This run uses the IHP SG13G2 PDK with a modified .lib file. The gates' delay, capacitance and power values were changed, so the results differ from those of the original IHP SG13G2. The other PDK files (.lef, .gds, wire RC) are unchanged.

[src/rtl/seq_scan_pkg.sv]
// Shared definitions for the serial scan controller and its pattern detector.
package seq_scan_pkg;

  localparam int unsigned PAT_W = 4;
  localparam logic [PAT_W-1:0] RST_PATTERN = 4'b1001;

  typedef enum logic [1:0] {
    IDLE,
    SHIFT,
    FLUSH,
    REPORT
  } state_t;

endpackage

[src/rtl/seq_scan_ctrl_if.sv]
// Word-in / result-out handshakes plus configuration and status of the scan controller.
interface seq_scan_ctrl_if #(
  parameter int unsigned WORD_W = 8,
  parameter int unsigned CNT_W  = 8
);
  import seq_scan_pkg::*;

  logic              cfg_we;
  logic [PAT_W-1:0]  cfg_pattern;
  logic              in_valid;
  logic              in_ready;
  logic [WORD_W-1:0] in_data;
  logic              in_last;
  logic              res_valid;
  logic              res_ready;
  logic [CNT_W-1:0]  res_count;
  logic              match;
  logic              busy;

  modport master (
    output cfg_we, cfg_pattern, in_valid, in_data, in_last, res_ready,
    input  in_ready, res_valid, res_count, match, busy
  );

  modport slave (
    input  cfg_we, cfg_pattern, in_valid, in_data, in_last, res_ready,
    output in_ready, res_valid, res_count, match, busy
  );

endinterface

[src/rtl/seq_pat_detect.sv]
// Programmable overlapping Moore detector: flags when the last PAT_W bits equal the pattern.
module seq_pat_detect #(
  parameter int unsigned PAT_W = seq_scan_pkg::PAT_W
) (
  input  logic             clock,
  input  logic             reset,
  input  logic             clr,
  input  logic             bit_valid,
  input  logic             bit_in,
  input  logic [PAT_W-1:0] pattern,
  output logic             match
);

  localparam int unsigned FILL_W = $clog2(PAT_W + 1);
  localparam logic [FILL_W-1:0] FILL_FULL = FILL_W'(PAT_W);
  localparam logic [FILL_W-1:0] FILL_PRE  = FILL_W'(PAT_W - 1);

  logic [PAT_W-1:0]  hist;
  logic [FILL_W-1:0] fill;
  logic [PAT_W-1:0]  next_hist;

  assign next_hist = {hist[PAT_W-2:0], bit_in};

  // History/fill tracking; match registers the comparison including the incoming bit.
  always_ff @(posedge clock) begin
    if (reset || clr) begin
      hist  <= '0;
      fill  <= '0;
      match <= 1'b0;
    end else begin
      match <= 1'b0;
      if (bit_valid) begin
        hist <= next_hist;
        if (fill != FILL_FULL) begin
          fill <= fill + 1'b1;
        end
        match <= (fill >= FILL_PRE) && (next_hist == pattern);
      end
    end
  end

endmodule

[src/rtl/seq_scan_ctrl.sv]
// Accepts words, shifts them MSB-first into the pattern detector and reports per-frame match counts.
module seq_scan_ctrl #(
  parameter int unsigned      WORD_W      = 8,
  parameter int unsigned      CNT_W       = 8,
  parameter int unsigned      PAT_W       = seq_scan_pkg::PAT_W,
  parameter logic [PAT_W-1:0] RST_PATTERN = seq_scan_pkg::RST_PATTERN
) (
  input logic           clock,
  input logic           reset,
  seq_scan_ctrl_if.slave bus
);
  import seq_scan_pkg::*;

  localparam int unsigned BC_W = $clog2(WORD_W);
  localparam logic [BC_W-1:0] LAST_BIT = BC_W'(WORD_W - 1);

  state_t            state;
  logic [PAT_W-1:0]  pattern;
  logic [WORD_W-1:0] shreg;
  logic [BC_W-1:0]   bitcnt;
  logic              last_flag;
  logic              in_ready_q;
  logic              busy_q;
  logic              res_valid_q;
  logic [CNT_W-1:0]  count;
  logic              det_match;
  logic              clr;

  // Result handshake empties the frame: counter and detector history restart together.
  assign clr = (state == REPORT) && bus.res_ready;

  seq_pat_detect #(
    .PAT_W (PAT_W)
  ) u_det (
    .clock     (clock),
    .reset     (reset),
    .clr       (clr),
    .bit_valid (state == SHIFT),
    .bit_in    (shreg[WORD_W-1]),
    .pattern   (pattern),
    .match     (det_match)
  );

  // Controller FSM with shifter, pattern register and registered status outputs.
  always_ff @(posedge clock) begin
    if (reset) begin
      state       <= IDLE;
      pattern     <= RST_PATTERN;
      shreg       <= '0;
      bitcnt      <= '0;
      last_flag   <= 1'b0;
      in_ready_q  <= 1'b1;
      busy_q      <= 1'b0;
      res_valid_q <= 1'b0;
    end else begin
      case (state)
        IDLE: begin
          if (bus.cfg_we) begin
            pattern <= bus.cfg_pattern;
          end
          if (bus.in_valid) begin
            shreg      <= bus.in_data;
            last_flag  <= bus.in_last;
            bitcnt     <= '0;
            state      <= SHIFT;
            in_ready_q <= 1'b0;
            busy_q     <= 1'b1;
          end
        end
        SHIFT: begin
          shreg  <= {shreg[WORD_W-2:0], 1'b0};
          bitcnt <= bitcnt + 1'b1;
          if (bitcnt == LAST_BIT) begin
            if (last_flag) begin
              state <= FLUSH;
            end else begin
              state      <= IDLE;
              in_ready_q <= 1'b1;
              busy_q     <= 1'b0;
            end
          end
        end
        FLUSH: begin
          state       <= REPORT;
          res_valid_q <= 1'b1;
        end
        REPORT: begin
          if (bus.res_ready) begin
            state       <= IDLE;
            res_valid_q <= 1'b0;
            in_ready_q  <= 1'b1;
            busy_q      <= 1'b0;
          end
        end
        default: begin
          state       <= IDLE;
          in_ready_q  <= 1'b1;
          busy_q      <= 1'b0;
          res_valid_q <= 1'b0;
        end
      endcase
    end
  end

  // Saturating frame match counter; counts in any state so a last-bit match landing in IDLE/FLUSH is kept.
  always_ff @(posedge clock) begin
    if (reset || clr) begin
      count <= '0;
    end else if (det_match && (count != '1)) begin
      count <= count + 1'b1;
    end
  end

  assign bus.in_ready  = in_ready_q;
  assign bus.busy      = busy_q;
  assign bus.res_valid = res_valid_q;
  assign bus.res_count = count;
  assign bus.match     = det_match;

endmodule

[src/flat_wrapper.sv]
// flat-port wrapper written by rule: the top's interface ports become plain ports
module seq_scan_ctrl_flat import seq_scan_pkg::*;
#(
  parameter int unsigned      WORD_W      = 8,
  parameter int unsigned      CNT_W       = 8,
  parameter int unsigned      PAT_W       = seq_scan_pkg::PAT_W,
  parameter logic [PAT_W-1:0] RST_PATTERN = seq_scan_pkg::RST_PATTERN
)
  (clock, reset, bus_cfg_we, bus_cfg_pattern, bus_in_valid, bus_in_data, bus_in_last, bus_res_ready, bus_in_ready, bus_res_valid, bus_res_count, bus_match, bus_busy);
  seq_scan_ctrl_if #(.WORD_W(WORD_W), .CNT_W(CNT_W)) bus_i ();
  input logic clock;
  input logic reset;
  input wire logic [$bits(bus_i.cfg_we)-1:0] bus_cfg_we;
  input wire logic [$bits(bus_i.cfg_pattern)-1:0] bus_cfg_pattern;
  input wire logic [$bits(bus_i.in_valid)-1:0] bus_in_valid;
  input wire logic [$bits(bus_i.in_data)-1:0] bus_in_data;
  input wire logic [$bits(bus_i.in_last)-1:0] bus_in_last;
  input wire logic [$bits(bus_i.res_ready)-1:0] bus_res_ready;
  output wire logic [$bits(bus_i.in_ready)-1:0] bus_in_ready;
  output wire logic [$bits(bus_i.res_valid)-1:0] bus_res_valid;
  output wire logic [$bits(bus_i.res_count)-1:0] bus_res_count;
  output wire logic [$bits(bus_i.match)-1:0] bus_match;
  output wire logic [$bits(bus_i.busy)-1:0] bus_busy;
  assign bus_i.cfg_we = bus_cfg_we;
  assign bus_i.cfg_pattern = bus_cfg_pattern;
  assign bus_i.in_valid = bus_in_valid;
  assign bus_i.in_data = bus_in_data;
  assign bus_i.in_last = bus_in_last;
  assign bus_i.res_ready = bus_res_ready;
  assign bus_in_ready = bus_i.in_ready;
  assign bus_res_valid = bus_i.res_valid;
  assign bus_res_count = bus_i.res_count;
  assign bus_match = bus_i.match;
  assign bus_busy = bus_i.busy;
  seq_scan_ctrl #(.WORD_W(WORD_W), .CNT_W(CNT_W), .PAT_W(PAT_W), .RST_PATTERN(RST_PATTERN)) u_core (.clock(clock), .reset(reset), .bus(bus_i));
endmodule
[config.mk]
export PLATFORM = ihp-sg13g2
export DESIGN_NAME = seq_scan_ctrl_flat
export DESIGN_NICKNAME = d
export VERILOG_FILES = /design/src/rtl/seq_scan_pkg.sv /design/src/rtl/seq_scan_ctrl_if.sv /design/src/rtl/seq_pat_detect.sv /design/src/rtl/seq_scan_ctrl.sv /design/src/flat_wrapper.sv
export SDC_FILE = /design/constraint.sdc
export NUM_CORES = 1
export LEC_CHECK = 0
export BUFFER_PORTS_ARGS = -buffer_cell sg13g2_buf_2
export CAP_MARGIN = 0
export CORE_MARGIN = 35
export CORE_UTILIZATION = 51
export DETAILED_ROUTE_END_ITERATION = 8
export LIB_FILES = /design/modified/sg13g2_stdcell_typ_1p20V_25C.lib
export PLACE_DENSITY_LB_ADDON = 0.08
export REMOVE_ABC_BUFFERS = 1
export SYNTH_ARGS = -nofsm -noshare
export SYNTH_HDL_FRONTEND = slang
export SYNTH_SLANG_ARGS = --single-unit
[constraint.sdc]
create_clock -name clock -period 0.8 [get_ports clock]
set_input_delay 0.16 -clock clock [delete_from_list [all_inputs] [get_ports clock]]
set_output_delay 0.16 -clock clock [all_outputs]
set_load 0.02 [all_outputs]
[ihp-sg13g2_excerpts/config.mk]
# Some lines of ihp-sg13g2/config.mk
# The design's config.mk overrides what is set with ?=.
export DONT_USE_CELLS += \
sg13g2_lgcp_1 \
sg13g2_sighold \
sg13g2_slgcp_1 \
sg13g2_dfrbp_2
export CORE_MARGIN ?= 17.5
export PLACE_DENSITY ?= 0.65
export MIN_ROUTING_LAYER    ?= Metal2
export MAX_ROUTING_LAYER    ?= Metal5
[ihp-sg13g2_excerpts/tech.lef]
# Some lines of ihp-sg13g2/lef/sg13g2_tech.lef
LAYER Metal2
  TYPE ROUTING ;
  DIRECTION VERTICAL ;
  PITCH 0.48 ;
  WIDTH 0.20 ;
END Metal2
LAYER Metal3
  TYPE ROUTING ;
  DIRECTION HORIZONTAL ;
  PITCH 0.42 ;
  WIDTH 0.20 ;
END Metal3
LAYER Metal4
  TYPE ROUTING ;
  DIRECTION VERTICAL ;
  PITCH 0.48 ;
  WIDTH 0.20 ;
END Metal4
LAYER Metal5
  TYPE ROUTING ;
  DIRECTION HORIZONTAL ;
  PITCH 0.42 ;
  WIDTH 0.20 ;
END Metal5
# Some lines of ihp-sg13g2/lef/sg13g2_stdcell.lef
SITE CoreSite
  CLASS CORE ;
  SIZE 0.48 BY 3.78 ;
END CoreSite
[ihp-sg13g2_excerpts/setRC.tcl]
# Some lines of ihp-sg13g2/setRC.tcl
# kohm/um and pF/um, for estimates until the routed wires are extracted.
set_layer_rc -layer Metal2 -resistance 2.53519E-03 -capacitance 1.69121E-04
set_layer_rc -layer Metal3 -resistance 1.54329E-03 -capacitance 1.82832E-04
set_layer_rc -layer Metal4 -resistance 6.31424E-04 -capacitance 1.66454E-04
set_layer_rc -layer Metal5 -resistance 6.84051E-04 -capacitance 8.57431E-05
set_wire_rc -signal -resistance 2.07259E-03 -capacitance 1.73072E-04
set_wire_rc -clock -resistance 2.48603E-03 -capacitance 1.44812E-04
[ihp-sg13g2_excerpts/modified/cells.lib]
/* Modified .lib (not the original IHP SG13G2 values) */
/* An excerpt, not the whole library; the values are the modified ones that the flow read. Cells:
   for some kinds of gate, the type with the most total area after synthesis (run 1). It also covers
   part of the worst setup path after layout (run 1). Some of that path's arcs have their delay
   table, with only the index points near the path's slews and loads. Where several tables fit an
   arc's edges, the slowest sets its delay; tables that set no delay on this path are left out.
   Further tables are examples, with their first few index points only. Everything else is left out.
   */
/* /design/modified/sg13g2_stdcell_typ_1p20V_25C.lib (modified) */
library (sg13g2_stdcell_typ_1p20V_25C) {
  delay_model : table_lookup;
  capacitive_load_unit (1,pf);
  leakage_power_unit : "1pW";
  time_unit : "1ns";
  voltage_unit : "1V";
  input_threshold_pct_fall : 50;
  input_threshold_pct_rise : 50;
  nom_voltage : 1.2;
  output_threshold_pct_fall : 50;
  output_threshold_pct_rise : 50;
  slew_lower_threshold_pct_fall : 20;
  slew_lower_threshold_pct_rise : 20;
  slew_upper_threshold_pct_fall : 80;
  slew_upper_threshold_pct_rise : 80;
  power_lut_template (POWER_7x7ds1) {
    variable_1 : input_transition_time;
    variable_2 : total_output_net_capacitance;
  }
  lu_table_template (TIMING_DELAY_7x7ds1) {
    variable_1 : input_net_transition;
    variable_2 : total_output_net_capacitance;
  }
  power_lut_template (passive_POWER_7x1ds1) {
    variable_1 : input_transition_time;
  }
  cell (sg13g2_a21oi_1) {
    area : 9.072;
    cell_leakage_power : 100.74;
    pin (Y) {
      direction : "output";
      function : "!((A1*A2)+B1)";
      timing () {
        related_pin : "A1";
        timing_sense : negative_unate;
        timing_type : combinational;
        cell_rise (TIMING_DELAY_7x7ds1) {
          index_1 ("0.0186, 0.0966, 0.174");
          index_2 ("0.001, 0.0234");
          values ( \
            "0.0478484, 0.182277", \
            "0.0741008, 0.215385", \
            "0.0884713, 0.243221" \
          );
        }
      }
    }
    pin (A1) {
      direction : "input";
      capacitance : 0.00301392;
    }
    pin (A2) {
      direction : "input";
      capacitance : 0.00304949;
    }
    pin (B1) {
      direction : "input";
      capacitance : 0.00287829;
    }
  }
  cell (sg13g2_and2_1) {
    area : 9.072;
    cell_leakage_power : 107.336;
    pin (X) {
      direction : "output";
      function : "(A*B)";
      timing () {
        related_pin : "A";
        timing_sense : positive_unate;
        timing_type : combinational;
        cell_rise (TIMING_DELAY_7x7ds1) {
          index_1 ("0.0186, 0.0966, 0.174");
          index_2 ("0.001, 0.0234");
          values ( \
            "0.0616567, 0.125626", \
            "0.0915931, 0.156468", \
            "0.111238, 0.176881" \
          );
        }
      }
    }
    pin (A) {
      direction : "input";
      capacitance : 0.00205947;
    }
    pin (B) {
      direction : "input";
      capacitance : 0.00205426;
    }
  }
  cell (sg13g2_buf_16) {
    area : 45.36;
    cell_leakage_power : 1108.31;
    pin (X) {
      direction : "output";
      function : "A";
    }
    pin (A) {
      direction : "input";
      capacitance : 0.0134694;
    }
  }
  cell (sg13g2_buf_2) {
    area : 9.072;
    pin (X) {
      direction : "output";
      function : "A";
      timing () {
        related_pin : "A";
        timing_sense : positive_unate;
        timing_type : combinational;
        cell_rise (TIMING_DELAY_7x7ds1) {
          index_1 ("0.0186, 0.0966, 0.174");
          index_2 ("0.001, 0.0468");
          values ( \
            "0.0521435, 0.117368", \
            "0.0869628, 0.153192", \
            "0.109492, 0.177099" \
          );
        }
        cell_fall (TIMING_DELAY_7x7ds1) {
          index_1 ("0.0186, 0.0966");
          index_2 ("0.001, 0.0468");
          values ( \
            "0.0567744, 0.113988", \
            "0.0905157, 0.148939" \
          );
        }
      }
    }
    pin (A) {
      direction : "input";
      capacitance : 0.00206922;
    }
  }
  cell (sg13g2_dfrbpq_1) {
    area : 48.9888;
    cell_leakage_power : 602.409;
    pin (Q) {
      direction : "output";
      function : "IQ";
    }
    pin (CLK) {
      direction : "input";
      capacitance : 0.00224344;
      internal_power () {
        rise_power (passive_POWER_7x1ds1) {
          index_1 ("0.0186, 0.0966, 0.174");
          values ( \
            "0.010384, 0.0100209, 0.0100457" \
          );
        }
      }
    }
    pin (D) {
      direction : "input";
      capacitance : 0.00114989;
    }
    pin (RESET_B) {
      direction : "input";
      capacitance : 0.00412019;
    }
    ff (IQ,IQN) {
      clear : "RESET_B'";
      clocked_on : "CLK";
      next_state : "D";
    }
  }
  cell (sg13g2_dfrbpq_2) {
    area : 50.8032;
    pin (Q) {
      direction : "output";
      function : "IQ";
      timing () {
        related_pin : "CLK";
        timing_sense : non_unate;
        timing_type : rising_edge;
        cell_rise (TIMING_DELAY_7x7ds1) {
          index_1 ("0.0186, 0.0966, 0.174");
          index_2 ("0.001, 0.0468");
          values ( \
            "0.170829, 0.24403", \
            "0.209129, 0.282321", \
            "0.235329, 0.308505" \
          );
        }
      }
    }
    pin (CLK) {
      direction : "input";
      capacitance : 0.00225104;
    }
    pin (D) {
      direction : "input";
      capacitance : 0.00115286;
    }
    pin (RESET_B) {
      direction : "input";
      capacitance : 0.00415588;
    }
    ff (IQ,IQN) {
      clear : "RESET_B'";
      clocked_on : "CLK";
      next_state : "D";
    }
  }
  cell (sg13g2_inv_1) {
    area : 5.4432;
    cell_leakage_power : 45.9923;
    pin (Y) {
      direction : "output";
      function : "!(A)";
      timing () {
        related_pin : "A";
        timing_sense : negative_unate;
        timing_type : combinational;
        cell_rise (TIMING_DELAY_7x7ds1) {
          index_1 ("0.0186, 0.0966, 0.174");
          index_2 ("0.001, 0.0234");
          values ( \
            "0.0238551, 0.0984804", \
            "0.0462067, 0.14776", \
            "0.0573728, 0.186795" \
          );
        }
      }
    }
    pin (A) {
      direction : "input";
      capacitance : 0.00312552;
    }
  }
  cell (sg13g2_mux2_1) {
    area : 18.144;
    cell_leakage_power : 261.119;
    pin (X) {
      direction : "output";
      function : "(!S*A0)+(S*A1)";
      timing () {
        related_pin : "S";
        timing_sense : negative_unate;
        timing_type : combinational;
        when : "(A0 * !A1)";
        cell_rise (TIMING_DELAY_7x7ds1) {
          index_1 ("0.0186, 0.0966");
          index_2 ("0.001, 0.0234, 0.039");
          values ( \
            "0.0947608, 0.151539, 0.187359", \
            "0.122068, 0.178931, 0.214763" \
          );
        }
      }
      internal_power () {
        related_pin : "S";
        rise_power (POWER_7x7ds1) {
          index_1 ("0.0186, 0.0966, 0.174");
          index_2 ("0.001, 0.0234, 0.039");
          values ( \
            "0.00980291, 0.010214, 0.0102437", \
            "0.00970426, 0.0100945, 0.0101575", \
            "0.00967057, 0.00998431, 0.0100508" \
          );
        }
      }
    }
    pin (A0) {
      direction : "input";
      capacitance : 0.00244688;
    }
    pin (A1) {
      direction : "input";
      capacitance : 0.00253846;
    }
    pin (S) {
      direction : "input";
      capacitance : 0.00444427;
    }
  }
  cell (sg13g2_nand2_1) {
    area : 7.2576;
    cell_leakage_power : 51.9972;
    pin (Y) {
      direction : "output";
      function : "!(A*B)";
    }
    pin (A) {
      direction : "input";
      capacitance : 0.00279935;
    }
    pin (B) {
      direction : "input";
      capacitance : 0.00288878;
    }
  }
  cell (sg13g2_nand2b_2) {
    area : 14.5152;
    pin (Y) {
      direction : "output";
      function : "!(!A_N*B)";
      timing () {
        related_pin : "B";
        timing_sense : negative_unate;
        timing_type : combinational;
        cell_fall (TIMING_DELAY_7x7ds1) {
          index_1 ("0.0186, 0.0966");
          index_2 ("0.001, 0.0468");
          values ( \
            "0.0288713, 0.135551", \
            "0.0509758, 0.178895" \
          );
        }
      }
    }
    pin (A_N) {
      direction : "input";
      capacitance : 0.00213369;
    }
    pin (B) {
      direction : "input";
      capacitance : 0.00544719;
    }
  }
  cell (sg13g2_nor2_1) {
    area : 7.2576;
    cell_leakage_power : 97.8497;
    pin (Y) {
      direction : "output";
      function : "!(A+B)";
      internal_power () {
        related_pin : "B";
        rise_power (POWER_7x7ds1) {
          index_1 ("0.0186, 0.0966, 0.174");
          index_2 ("0.001, 0.0234");
          values ( \
            "0.00328496, 0.00389937", \
            "0.00316228, 0.00352688", \
            "0.00338889, 0.00349435" \
          );
        }
      }
    }
    pin (A) {
      direction : "input";
      capacitance : 0.0026758;
    }
    pin (B) {
      direction : "input";
      capacitance : 0.00256877;
    }
  }
  cell (sg13g2_nor2_2) {
    area : 10.8864;
    pin (Y) {
      direction : "output";
      function : "!(A+B)";
      timing () {
        related_pin : "B";
        timing_sense : negative_unate;
        timing_type : combinational;
        cell_fall (TIMING_DELAY_7x7ds1) {
          index_1 ("0.0186, 0.0966");
          index_2 ("0.001, 0.0234");
          values ( \
            "0.0142251, 0.0342795", \
            "0.027816, 0.0626759" \
          );
        }
      }
    }
    pin (A) {
      direction : "input";
      capacitance : 0.00510692;
    }
    pin (B) {
      direction : "input";
      capacitance : 0.0049318;
    }
  }
  cell (sg13g2_o21ai_1) {
    area : 9.072;
    cell_leakage_power : 111.443;
    pin (Y) {
      direction : "output";
      function : "!((A1+A2)*B1)";
      timing () {
        related_pin : "A1";
        timing_sense : negative_unate;
        timing_type : combinational;
        cell_rise (TIMING_DELAY_7x7ds1) {
          index_1 ("0.0186, 0.0966");
          index_2 ("0.001, 0.0234, 0.039");
          values ( \
            "0.0655047, 0.219154, 0.324364", \
            "0.0934413, 0.250911, 0.356399" \
          );
        }
      }
    }
    pin (A1) {
      direction : "input";
      capacitance : 0.00246123;
    }
    pin (A2) {
      direction : "input";
      capacitance : 0.00243864;
    }
    pin (B1) {
      direction : "input";
      capacitance : 0.00234303;
    }
  }
  cell (sg13g2_tiehi) {
    area : 7.2576;
    cell_leakage_power : 40.6463;
    pin (L_HI) {
      direction : "output";
      function : "1";
    }
  }
  cell (sg13g2_xnor2_1) {
    area : 14.5152;
    cell_leakage_power : 175.29;
    pin (Y) {
      direction : "output";
      function : "!(A^B)";
      timing () {
        related_pin : "A";
        timing_sense : non_unate;
        timing_type : combinational;
        cell_rise (TIMING_DELAY_7x7ds1) {
          index_1 ("0.0186, 0.0966");
          index_2 ("0.001, 0.0234");
          values ( \
            "0.0658193, 0.225562", \
            "0.0991447, 0.264485" \
          );
        }
      }
    }
    pin (A) {
      direction : "input";
      capacitance : 0.00477852;
    }
    pin (B) {
      direction : "input";
      capacitance : 0.00432506;
    }
  }
}
Results with the modified .lib:
== Yosys cells after proc, flatten, opt, wreduce, memory -nomap -nowiden ==
Index checks and enable logic that the tools add are counted.
Storage, ports and cells
  register bits after elaboration: 36
  output and inout bits: 12
Cells by class
  eq/ne operators: 11
  reduce and logical (&&, ||, !) cells: 16
  $lt $le $gt $ge: 1
  muxes and demuxes: 20
  bitwise gates (word level): 1
  add/sub/neg operators: 3
Operators with widths (number)
  one-hot mux 8 bit (2 select lines): 1
  AND reduction 2 bit: 5
  adder 8 x 1 -> 8 bit (second input constant): 1
  2-to-1 mux 1 bit: 8
  2-to-1 mux 2 bit: 4
  2-to-1 mux 8 bit: 1
  inequality test 8 bit (second input constant): 1
  one-hot mux 2 bit (4 select lines): 1
  adder 3 x 1 -> 3 bit (second input constant): 2
  inequality test 2 bit (second input constant): 3
  one-hot mux 1 bit (3 select lines): 2
  one-hot mux 3 bit (2 select lines): 1
  AND reduction 5 bit: 1
  equality test 2 bit (second input constant): 2
  equality test 4 bit: 1
  nonzero test 2 bit: 2
  equality test 3 bit (second input constant): 1
  greater-or-equal comparator 3 x 2 -> 1 bit (second input constant): 1
  logical AND 1 bit: 3
  2-to-1 mux 3 bit: 1
  inequality test 3 bit (second input constant): 1
  AND reduction 3 bit: 1
  nonzero test 3 bit: 1
  equality test 2 x 1 -> 1 bit (second input constant): 1
  6 further kinds: 6

== Depth between registers and ports, before layout ==
Gate-level depths: netlist (run 1).
  depth in word-level cells: 4
  gate-level depth with buffers: 6
  gate-level depth less buffers: 4

== By module ==
From an unflattened synthesis (run 1), not the netlist that was laid out.
Second synthesis, totals
  cell total of the unflattened synthesis: 201
  area total of the unflattened synthesis: 3401.9 µm²
By module, submodules not included
  seq_scan_ctrl: times used 1, seq. area each 1420.7 µm², area an instance 2739.7 µm², cells an instance 163
  seq_pat_detect: times used 1, seq. area each 342.9 µm², area an instance 662.3 µm², cells an instance 38

== Least setup slack after synthesis (run 1) ==
Ideal clock, no wire load.
  path type: flip-flop to flip-flop
  start: reg u_core.count[1] (netlist: u_core.bus.res_count[1])
  end: reg u_core.count[5] (netlist: u_core.bus.res_count[5])
  library setup time: 0.120 ns
  required time: 0.680 ns
  cell stages (with the launch flop): 5
  setup slack: -0.023 ns
  path buffers: 0
  clock period less this slack: 0.823 ns
  data arrival time: 0.703 ns
  cell sequence: dfrbpq_1 -> and4_1 -> and2_1 -> and4_1 -> nor3_1
On the way
  cells in the longest elaborated chain, start to end: 2
  elaborated cells between the ends (all ways): 3
  classes of those cells: 1 x add/sub; 1 x eq/ne; 1 x reduce/logical
RTL lines
  start: declaration: RTL line seq_scan_ctrl.sv:25  | logic [CNT_W-1:0] count;
  start signal: assignment: RTL line seq_scan_ctrl.sv:110  | count <= count + 1'b1;
  branches (longest 2 deep; another with adder 8 x 1 -> 8 bit)
Parallel ways; which one is timed is not known.
A chain may end at the register's enable or synchronous reset.

== Worst setup path after layout (run 1) ==
  start: reg u_core.state[0]
  end: reg u_core.shreg[5]
On the way
  cells in the longest elaborated chain, start to end: 3
  elaborated cells between the ends (all ways): 6
  classes of those cells: 2 x eq/ne; 1 x mux; 3 x reduce/logical
RTL lines
  start: declaration: RTL line seq_scan_ctrl.sv:17  | state_t state;
  start signal: assignment: RTL line seq_scan_ctrl.sv:47  | state <= IDLE;
  start signal: assignment: RTL line seq_scan_ctrl.sv:65  | state <= SHIFT;
  start signal: assignment: RTL line seq_scan_ctrl.sv:75  | state <= FLUSH;
  equality test 2 x 1 -> 1 bit / logical NOT 2 bit (equally long branches): RTL line seq_scan_ctrl.sv:56  | case (state)
  nonzero test 2 bit (no source line) / inequality test 2 bit (equally long branches)
  AND reduction 2 bit (no source line)
  end signal: assignment: RTL line seq_scan_ctrl.sv:62  | shreg <= bus.in_data;
  end signal: assignment: RTL line seq_scan_ctrl.sv:71  | shreg <= {shreg[WORD_W-2:0], 1'b0};
  end: declaration: RTL line seq_scan_ctrl.sv:19  | logic [WORD_W-1:0] shreg;
Several ways; a longest one is shown, not always the timed one.

== The excerpt's cells in the synthesized netlist (run 1) ==
Instances and area
  dfrbpq_1: number 36, area 1763.6 µm²
  nor2_1: number 31, area 225.0 µm²
  mux2_1: number 9, area 163.3 µm²
  a21oi_1: number 16, area 145.2 µm²
  nand2_1: number 18, area 130.6 µm²
  buf_16: number 1, area 45.4 µm²
  inv_1: number 8, area 43.5 µm²
  nor2_2: number 4, area 43.5 µm²
  xnor2_1: number 3, area 43.5 µm²
  and2_1: number 4, area 36.3 µm²
  o21ai_1: number 4, area 36.3 µm²
  buf_2: number 2, area 18.1 µm²
  nand2b_2: number 1, area 14.5 µm²
  tiehi: number 1, area 7.3 µm²
  types not in the excerpt (15): number 52, area 558.7 µm²
  all cells: number 190, area 3274.9 µm²

== Slew, load and delay along the final worst setup path (run 1) ==
Loads are pin plus wire capacitance. Wire resistance can move a delay away from a plain table lookup.
Start of the path
  path type: flip-flop to flip-flop
  launch clock arrival: 0.1982 ns
Arc by arc
  dfrbpq_2: timing arc CLK -> Q, edge in and out rise -> rise, wire delay to the input 0.0000 ns, input slew 0.0371 ns, fanout 3, output load 0.0170 pF, arc delay 0.2054 ns
  buf_2: timing arc A -> X, edge in and out rise -> rise, wire delay to the input 0.0002 ns, input slew 0.0482 ns, fanout 3, output load 0.0174 pF, arc delay 0.0888 ns
  nand2b_2: timing arc B -> Y, edge in and out rise -> fall, wire delay to the input 0.0002 ns, input slew 0.0430 ns, fanout 5, output load 0.0136 pF, arc delay 0.0670 ns
  buf_2: timing arc A -> X, edge in and out fall -> fall, wire delay to the input 0.0001 ns, input slew 0.0576 ns, fanout 4, output load 0.0249 pF, arc delay 0.1037 ns
  mux2_1: timing arc S -> X, edge in and out fall -> rise, wire delay to the input 0.0001 ns, input slew 0.0469 ns, fanout 1, output load 0.0076 pF, arc delay 0.1215 ns
  nor2_2: timing arc B -> Y, edge in and out rise -> fall, wire delay to the input 0.0001 ns, input slew 0.0388 ns, fanout 1, output load 0.0035 pF, arc delay 0.0204 ns
  nor3_1: timing arc C -> Y, edge in and out fall -> rise, wire delay to the input 0.0000 ns, input slew 0.0154 ns, fanout 1, output load 0.0063 pF, arc delay 0.0729 ns
End of the path
  data arrival time: 0.8786 ns
  required time: 0.8646 ns
  setup slack: -0.0140 ns

Results with the modified .lib:
==> impl_metrics.csv, run 1 <==
group,metric,value,unit
outcome,status,"finished with violations",
outcome,violations,"setup timing",
layout,antenna_cells,0,
clock_network,path_clk_slew,0.04,ns
timing,drv_slew,0,
synthesis,synth_ff_type,"dfrbpq_1",
run,drv_cap,0,
timing,fin_crit_sh,102,%
timing,post-route-min-period,0.814,ns
synthesis,synth_compound_area_share,7.75,%
worst_setup_path,crit_slowest_cell,"dfrbpq_2",
clock_network,clk_latency,0.20,ns
routing,via_per_inst,5.17,
hold_path,whs_path_depth,3,
clock_network,root_buffer,"buf_4",
worst_setup_path,worst-path-buf-inv,2,
synthesis,synthCells,190,
worst_setup_path,worst-path-stages,6,
worst_setup_path,critPathCapture,"u_core.shreg[5]",
routing,remaining_drc_errors,0,
worst_setup_path,rr_worst_depth,6,
routing,dr.pass1.iters,4,
worst_setup_path,path_class,"register to register",
timing,setup_violations,1,
power_and_ir_drop,irDropWorstVdd,0.00597,V
synthesis,syn_area,3270,sq um
routing,dr_total_vias,1572,
die,tap_cells,0,
timing,clock_skew,0.00546,ns
global_routing,grt_pass1_vias,1657,
timing,setup_tns,-0.0140,ns
worst_setup_path,r2r-end,"u_core.shreg[5]",
die,fp.dieH,150,um
die,rows,20,
timing,hold_viol_final,0,
synthesis,synth-simple-area-share,25.4,%
timing,max_slew_margin,91.8,%
synthesis,synth_comb_area_leader,"simple AND/OR/NAND/NOR gates",
worst_setup_path,crit_path_max_incr_delay,0.21,ns
clock_network,cts_buffers,9,
worst_setup_path,reg2reg_setup_slack,-0.01,ns
routing,wire_per_inst,21.3,um
synthesis,syn_area_per_cell,17.2,sq um
worst_setup_path,r2r-start,"u_core.state[0]",
routing,ant_nets,0,
hold_path,min_path_type,"primary input to register",
layout,post-route-cell-area,4250,sq um
global_routing,grt_max_degree,9,
global_routing,track_usage,4.00,%
synthesis,ys_ff_latch,36,
global_routing,grt_pass1_wl,9940,um
clock_network,clkSinkCount,36,
worst_setup_path,cp-startpoint,"u_core.state[0]",
timing,setup_slack,-0.0140,ns
global_routing,grt_overflow,0,
die,core-area,6020,sq um
layout,final_core_util,70.5,%
clock_network,tritoncts,"built",
worst_setup_path,endpoint_kind,"register",
layout,nNetsFinal,320,
worst_setup_path,cp_cell_sequence,"buf_2 -> nand2b_2 -> buf_2 -> mux2_1 -> nor2_2 -> nor3_1",
power_and_ir_drop,p_per_area,829,nW/um^2
power_and_ir_drop,p_leak,0.105,uW
worst_setup_path,required,0.86,ns
timing,rsz0062_at_grt,"true",
routing,drt-total-wl,6480,um
place,portBuffers,29,
worst_setup_path,crit_top_cell,"buf_2",
synthesis,synth_mux_area_share,4.99,%
place,pre_cts_ws,-0.0256,ns
worst_setup_path,critPathMaxFanout,5,
synthesis,synth-warning-count,1,
die,die_w,150,um
worst_setup_path,arrival,0.88,ns
layout,fillers,309,
synthesis,synthXorXnorAreaFrac,2.66,%
timing,drv_fanout,0,
timing,fmax,1.23,GHz
worst_setup_path,crit_family,"flip-flops",
place,gp_congestion,0.494,
global_routing,antenna_found_initial,0,
clock_network,h-tree-depth,3,
place,postPlaceCellArea,3940,sq um
die,ios,30,
routing,drtIter0Drc,102,
timing,worst_pin_slew,0.206,ns
die,start_util,54.4,%
layout,drive_above_1_share,25.3,%
die,dieArea,22500,sq um
routing,route.metal3.wl,2620,um
clock_network,cts.path.max_buffers,2,
routing,wl_metal4,132,um
place,dp_hpwl,5130,um
routing,wl_metal2,3730,um
worst_setup_path,startpoint_type,"register",
synthesis,ys_seq_area_share,53.9,%
synthesis,ys_types,29,
layout,areaGrowthSynthToFinish,29.7,%
worst min path at each step:
stage,slack [ns],startpoint,endpoint
finish,0.13,bus_in_data[0],u_core.shreg[0]
CTS,0.12,bus_in_data[0],u_core.shreg[0]
global placement,0.26,u_core.bus.busy,u_core.bus.busy
floorplan,0.21,reset,u_core.bitcnt[0]
global route,0.13,bus_in_data[0],u_core.shreg[0]
detailed placement,0.27,u_core.shreg[2],u_core.shreg[2]
sequential cells by signal, indices dropped and copies added, names as in the netlist:
signal                count
u_core.shreg              8
u_core.bus.busy           1
u_core.u_det.hist         3
u_core.state              2
u_core.pattern            4
u_core.bus.in_ready       1
u_core.u_det.fill         3
u_core.last_flag          1
u_core.bus.res_valid      1
u_core.bitcnt             3
u_core.bus.res_count      8
u_core.u_det.match        1
worst reg2reg max path, stage by stage (launching register included):
cell and delay [ns]:
dfrbpq_2 0.21, buf_2 0.09, nand2b_2 0.07, buf_2 0.10, mux2_1 0.12, nor2_2 0.02, nor3_1 0.07
per-layer routing:
metal   share of wire, %  vias up  GRT usage (%)
Metal1                 -      863              -
Metal5                 0        -              0
Metal3                40       23           6.25
Metal2                58      686           10.2
Metal4               2.0        0              0
report_power, final:
part / switching (uW) / total, uW / internal, uW
clock: 389 / 840 / 451
sequential: 30.1 / 2390 / 2360
combinational: 144 / 292 / 148
placed cells by master, fill, tap and decap left out, types with 10 or more instances in the layout:
cell type and instances:
a21oi_1 15, buf_1 28, buf_2 46, buf_4 10, dfrbpq_1 31, nand2_1 16, nor2_1 31, nor3_1 16
tiehi 36
cell families (layout without fill, tap and decap cells):
| family | after synthesis | after routing |
|---|---|---|
| other cells | 1 | 36 |
| simple gates | 97 | 97 |
| buf+inv | 15 | 94 |
| xor+xnor | 6 | 6 |
| mux | 9 | 9 |
| flops | 36 | 36 |
| compound gates | 26 | 26 |
per-stage QoR:
stage          hold WS [ns]  std cells  total power [uW]
2_1_floorplan         0.209        218              2570
3_3_place_gp          0.259        283              2670
3_5_place_dp          0.269        283              2680
4_1_cts               0.116        299              3520
5_1_grt               0.125        304              3670
6_report              0.125        304              3520
layout make-up:
| class | instances | area, sq um | share of cell area (%) |
|---|---|---|---|
| flip-flops and latches | 36 | 1770 | 41.7 |
| multi-input cells | 138 | 1360 | 31.9 |
| repair buffers | 73 | 646 | 15.2 |
| tie cells | 36 | 261 | 6.15 |
| clock buffers | 13 | 167 | 3.93 |
| inverters | 8 | 45.4 | 1.07 |
cells in the mapped netlist, types with 3 or more instances:
| cell type | count | area (sq um) |
|---|---|---|
| xor2_1 | 3 | 43.5 |
| nor3_1 | 16 | 145 |
| and2_1 | 4 | 36.3 |
| o21ai_1 | 4 | 36.3 |
| mux2_1 | 9 | 163 |
| a22oi_1 | 3 | 32.5 |
| inv_1 | 8 | 43.5 |
| nor2b_1 | 4 | 36.3 |
| nor2_1 | 31 | 225 |
| nor2_2 | 4 | 43.5 |
| a21oi_1 | 16 | 145 |
| nand4_1 | 4 | 43.5 |
| nand2_1 | 18 | 131 |
| xnor2_1 | 3 | 43.5 |
| dfrbpq_1 | 36 | 1760 |
| nand3_1 | 9 | 81.6 |
repair_timing:
| action | 4_1_cts | 5_1_grt |
|---|---|---|
| setup buffers | 3 | 5 |
| gates resized for setup | 6 | 20 |
| pin swaps | 3 | 5 |
| endpoints found under the setup margin | 14 | 31 |
| hold buffers | 0 | 0 |
| endpoints found under the hold margin | 0 | 0 |
Note: power is estimated with default switching activity, not from simulation.
==> run 2: changes to the inputs <==
==> constraint.sdc (replaced) <==
create_clock -name clock -period 0.8 [get_ports clock]
set_input_delay 0.08 -clock clock [delete_from_list [all_inputs] [get_ports clock]]
set_output_delay 0.08 -clock clock [all_outputs]
set_load 0.02 [all_outputs]
Results with the modified .lib:
==> impl_metrics.csv, run 2 (same netlist as run 1, synthesis figures left out) <==
group,metric,value,unit
outcome,status,"completed",
timing,worst_hold_slack,0.0500,ns
clock_network,path_clk_slew,0.04,ns
routing,dr_total_vias,1513,
power_and_ir_drop,irDropWorstVdd,0.00577,V
routing,remaining_drc_errors,0,
die,ios,30,
place,gp_congestion,0.493,
layout,layout_commonest_cell,"buf_2",
worst_setup_path,arrival,0.85,ns
timing,max_slew_margin,92.8,%
timing,setup_violations,0,
hold_path,whs_path_depth,3,
timing,drv_fanout,0,
clock_network,clk_latency,0.19,ns
timing,hold_viol_final,0,
timing,rsz0062_at_grt,"true",
timing,clock_skew,0.00466,ns
routing,drt-total-wl,6150,um
global_routing,grt_pass1_wl,9440,um
layout,post-route-cell-area,4230,sq um
routing,via_per_inst,4.99,
power_and_ir_drop,p_per_area,829,nW/um^2
hold_path,min_path_type,"primary input to register",
place,portBuffers,29,
layout,fillers,304,
die,tap_cells,0,
timing,drv_slew,0,
worst_setup_path,path_class,"register to register",
power_and_ir_drop,p_leak,0.107,uW
routing,ant_nets,0,
routing,dr.pass1.iters,4,
global_routing,grt_overflow,0,
worst_setup_path,endpoint_kind,"register",
die,core-area,6020,sq um
layout,layout_common_cells,"40 x buf_2, 36 x tiehi, 33 x buf_1, 33 x dfrbpq_1, 30 x nor2_1",
timing,post-route-min-period,0.782,ns
clock_network,cts.path.max_buffers,2,
layout,nNetsFinal,319,
clock_network,cts_buffers,9,
clock_network,clkSinkCount,36,
power_and_ir_drop,p_total,3500,uW
die,rows,20,
global_routing,track_usage,3.77,%
clock_network,root_buffer,"buf_4",
worst_setup_path,critPathMaxFanout,6,
run,drv_cap,0,
die,fp.dieH,150,um
timing,worst_pin_slew,0.181,ns
die,die_w,150,um
clock_network,hold_buffers,0,
place,postPlaceCellArea,3950,sq um
routing,wire_per_inst,20.3,um
die,dieArea,22500,sq um
worst_setup_path,required,0.86,ns
global_routing,grt_pass1_vias,1542,
layout,antenna_cells,0,
clock_network,tritoncts,"built",
routing,drtIter0Drc,64,
worst_setup_path,rr_worst_depth,6,
global_routing,antenna_found_initial,0,
clock_network,h-tree-depth,3,
place,dp_hpwl,4960,um
timing,fmax,1.28,GHz
die,start_util,54.4,%
layout,areaGrowthSynthToFinish,29.0,%
worst_setup_path,reg2reg_setup_slack,0.02,ns
layout,drive_above_1_share,23.1,%
timing,fin_crit_sh,97.7,%
worst_setup_path,startpoint_type,"register",
global_routing,grt_max_degree,9,
==> run 2: cell count changes in the layout (fill, tap and decap cells not counted), sizes merged <==
cell	change
buf	-1
==> run 2: layer usage <==
metal	GRT usage (%)	wire length [um]
Metal3	5.84	2490
Metal2	9.65	3580
Metal4	0	82
Metal5	0	0
==> run 2: timing repair <==
action,in CTS,in global routing
pin swaps,3,6
setup buffers,0,5
resized for setup,3,17
setup endpoints to repair,7,25
==> run 2: final timing paths <==
path                                       from               end
worst min register to register  u_core.shreg[5]   u_core.shreg[5]
worst max register to register  u_core.state[0]  u_core.bitcnt[2]
worst min-delay path             bus_in_data[0]   u_core.shreg[0]
worst max-delay path            u_core.state[0]  u_core.bitcnt[2]
==> run 2: layout make-up <==
type                       count  area (sq um)  share of cell area (%)
sequential                    36          1770                    41.9
multi-input combinational    138          1370                    32.3
timing repair buffer          72           619                    14.6
tie                           36           261                    6.18
clock buffer                  13           167                    3.95
inverter                       8          43.5                    1.03
==> run 2: where the power goes <==
part	switching (uW)	internal, uW
combinational	143	154
clock	367	451
sequential	26.6	2360
total	537	2970
==> run 2: through the flow <==
stage	util (%)	instances	worst slack [ns]	TNS (ns)
global route	70.2	303	-0.0403	-0.196
global placement	65.6	285	-0.0144	-0.0364
floorplan	-	218	-0.175	-1.95
finish	70.2	303	0.0184	0
detailed placement	65.6	285	-0.0391	-0.0784
CTS	68.6	298	0.00221	0
==> run 2: worst max-delay path, cell delays in order, from the launching register on <==
cell and delay [ns]:
dfrbpq_2 0.20, buf_2 0.08, nand2b_2 0.08, buf_8 0.10, a21oi_1 0.06, o21ai_1 0.07, a21oi_1 0.08
==> run 3: changes to the inputs <==
--- a/config.mk
+++ b/config.mk
@@ -8,7 +8,7 @@
 export BUFFER_PORTS_ARGS = -buffer_cell sg13g2_buf_2
 export CAP_MARGIN = 0
 export CORE_MARGIN = 35
-export CORE_UTILIZATION = 51
+export CORE_UTILIZATION = 50
 export DETAILED_ROUTE_END_ITERATION = 8
 export LIB_FILES = /design/modified/sg13g2_stdcell_typ_1p20V_25C.lib
 export PLACE_DENSITY_LB_ADDON = 0.08
Results with the modified .lib:
==> impl_metrics.csv, run 3 (same netlist as run 1, synthesis figures left out) <==
group,metric,value,unit
outcome,status,"completed",
clock_network,clk_latency,0.19,ns
die,rows,20,
worst_setup_path,arrival,0.87,ns
clock_network,root_buffer,"buf_4",
die,ios,30,
worst_setup_path,path_class,"register to register",
global_routing,track_usage,3.92,%
power_and_ir_drop,pwr-share-seq,67.6,%
power_and_ir_drop,p_per_area,802,nW/um^2
place,postPlaceCellArea,3930,sq um
worst_setup_path,required,0.87,ns
power_and_ir_drop,irDropWorstVdd,0.00673,V
clock_network,tritoncts,"built",
timing,hold_viol_final,0,
power_and_ir_drop,p_leak,0.105,uW
global_routing,grt_pass1_vias,1607,
layout,fillers,310,
layout,ff_latch_area,1770,sq um
power_and_ir_drop,p_sw,546,uW
timing,drv_fanout,0,
hold_path,hold_end,"u_core.pattern[1]",
worst_setup_path,critPathMaxFanout,6,
hold_path,holdCritStartpoint,"bus_cfg_pattern[1]",
timing,post-route-min-period,0.796,ns
hold_path,min_path_type,"primary input to register",
clock_network,h-tree-depth,3,
worst_setup_path,reg2reg_setup_slack,0.004,ns
worst_setup_path,endpoint_kind,"register",
worst_setup_path,rr_worst_depth,6,
routing,remaining_drc_errors,0,
place,dp_hpwl,4810,um
clock_network,cts.path.max_buffers,2,
worst_setup_path,r2r-start,"u_core.state[0]",
worst_setup_path,startpoint_type,"register",
power_and_ir_drop,p_comb_share,9.4,%
die,start_util,53.7,%
die,tap_cells,0,
routing,dr_total_vias,1542,
run,drv_cap,0,
die,core-area,6100,sq um
global_routing,grt_overflow,0,
global_routing,grt_pass1_wl,9830,um
layout,nNetsFinal,323,
timing,setup_violations,0,
layout,drive_above_1_share,30.3,%
place,gp_congestion,0.507,
routing,dr.pass1.iters,4,
routing,wl_metal2,3440,um
routing,drtIter0Drc,45,
clock_network,cts_buffers,9,
layout,layout_commonest_cell,"buf_2",
layout,antenna_cells,0,
routing,via_per_inst,5.02,
timing,clock_skew,0.00288,ns
worst_setup_path,crit_path_max_incr_delay,0.22,ns
layout,areaGrowthSynthToFinish,34.6,%
layout,post-route-cell-area,4410,sq um
layout,layout_common_cells,"42 x buf_2, 36 x tiehi, 31 x buf_1, 31 x dfrbpq_1, 26 x nor2_1",
place,portBuffers,29,
global_routing,grt_max_degree,9,
power_and_ir_drop,p_total,3540,uW
die,fp.dieH,151,um
die,die_w,151,um
timing,drv_slew,0,
power_and_ir_drop,p_int,2990,uW
global_routing,antenna_found_initial,0,
routing,wl_metal4,130,um
routing,drt-total-wl,6340,um
timing,fin_crit_sh,99.5,%
timing,max_slew_margin,92.3,%
timing,worst_pin_slew,0.193,ns
die,dieArea,22800,sq um
timing,setup_tns,0,ns
power_and_ir_drop,p_sw_share,15.4,%
routing,route.metal3.wl,2780,um
timing,rsz0062_at_grt,"true",
clock_network,clkSinkCount,36,
routing,wire_per_inst,20.7,um
worst_setup_path,r2r-end,"u_core.shreg[2]",
clock_network,path_clk_slew,0.03,ns
power_and_ir_drop,clkPwrFrac,23.0,%
worst_setup_path,cp_cell_sequence,"buf_2 -> nand2b_2 -> buf_8 -> mux2_1 -> nor2_2 -> nor3_2",
worst_setup_path,crit_slowest_cell,"dfrbpq_2",
timing,fmax,1.26,GHz
layout,multi_input_area,1460,sq um
routing,ant_nets,0,
hold_path,whs_path_depth,3,
[run 3: worst max-delay path, delay by kind of cell, from the launching register on]
family                 cells  cell delay [ns]
buffers and inverters      2             0.18
DFF                        1             0.22
muxes                      1             0.11
and+or+nand+nor            3             0.16
[run 3: area by class of cell]
| cell class | count | area share, % |
|---|---|---|
| timing repair buffer | 76 | 16.0 |
| clock buffer | 13 | 3.79 |
| inverter | 8 | 1.03 |
| sequential | 36 | 40.2 |
| multi-input combinational | 138 | 33.0 |
| tie | 36 | 5.93 |
[run 3: layer usage]
metal	vias to the layer above	GRT usage [%]	part of all wire (%)
Metal5	-	0	0
Metal4	0	0	2.0
Metal3	24	6.40	44
Metal1	870	-	-
Metal2	648	9.60	54
[run 3: stage by stage]
step	utilization, %	worst slack, ns	hold WS, ns	std cells
after floorplan	-	-0.175	0.129	218
after global placement	64.5	-0.00890	0.260	282
final	72.3	0.00419	0.0673	307
after detailed placement	64.5	-0.0406	0.261	282
after CTS	68.1	0.00690	0.0507	299
after global routing	72.3	-0.0452	0.0581	307
[run 3: worst max path at each step]
stage / slack [ns] / to / start
after floorplan: -0.18 / u_core.bus.busy / u_core.state[1]
after CTS: 0.007 / u_core.pattern[2] / u_core.state[1]
after detailed placement: -0.04 / u_core.shreg[1] / u_core.state[0]
after global placement: -0.009 / u_core.shreg[4] / u_core.state[0]
after global routing: -0.05 / u_core.u_det.fill[2] / u_core.state[0]
final: 0.004 / u_core.shreg[2] / u_core.state[0]
[run 3: power by group through the flow]
stage | Sequential, uW | Combinational [uW] | Clock (uW)
2_1_floorplan | 2410 | 161 | 0
3_3_place_gp | 2410 | 262 | 0
3_5_place_dp | 2410 | 264 | 0
4_1_cts | 2390 | 276 | 840
5_1_grt | 2400 | 367 | 913
6_report | 2390 | 332 | 812
[run 3: repair_timing]
action / CTS / global route
gates cloned: 0 / 0
endpoints found under the setup margin: 22 / 24
setup buffers: 4 / 8
pin swaps: 3 / 16
hold buffers: 0 / 0
gates resized for setup: 9 / 37
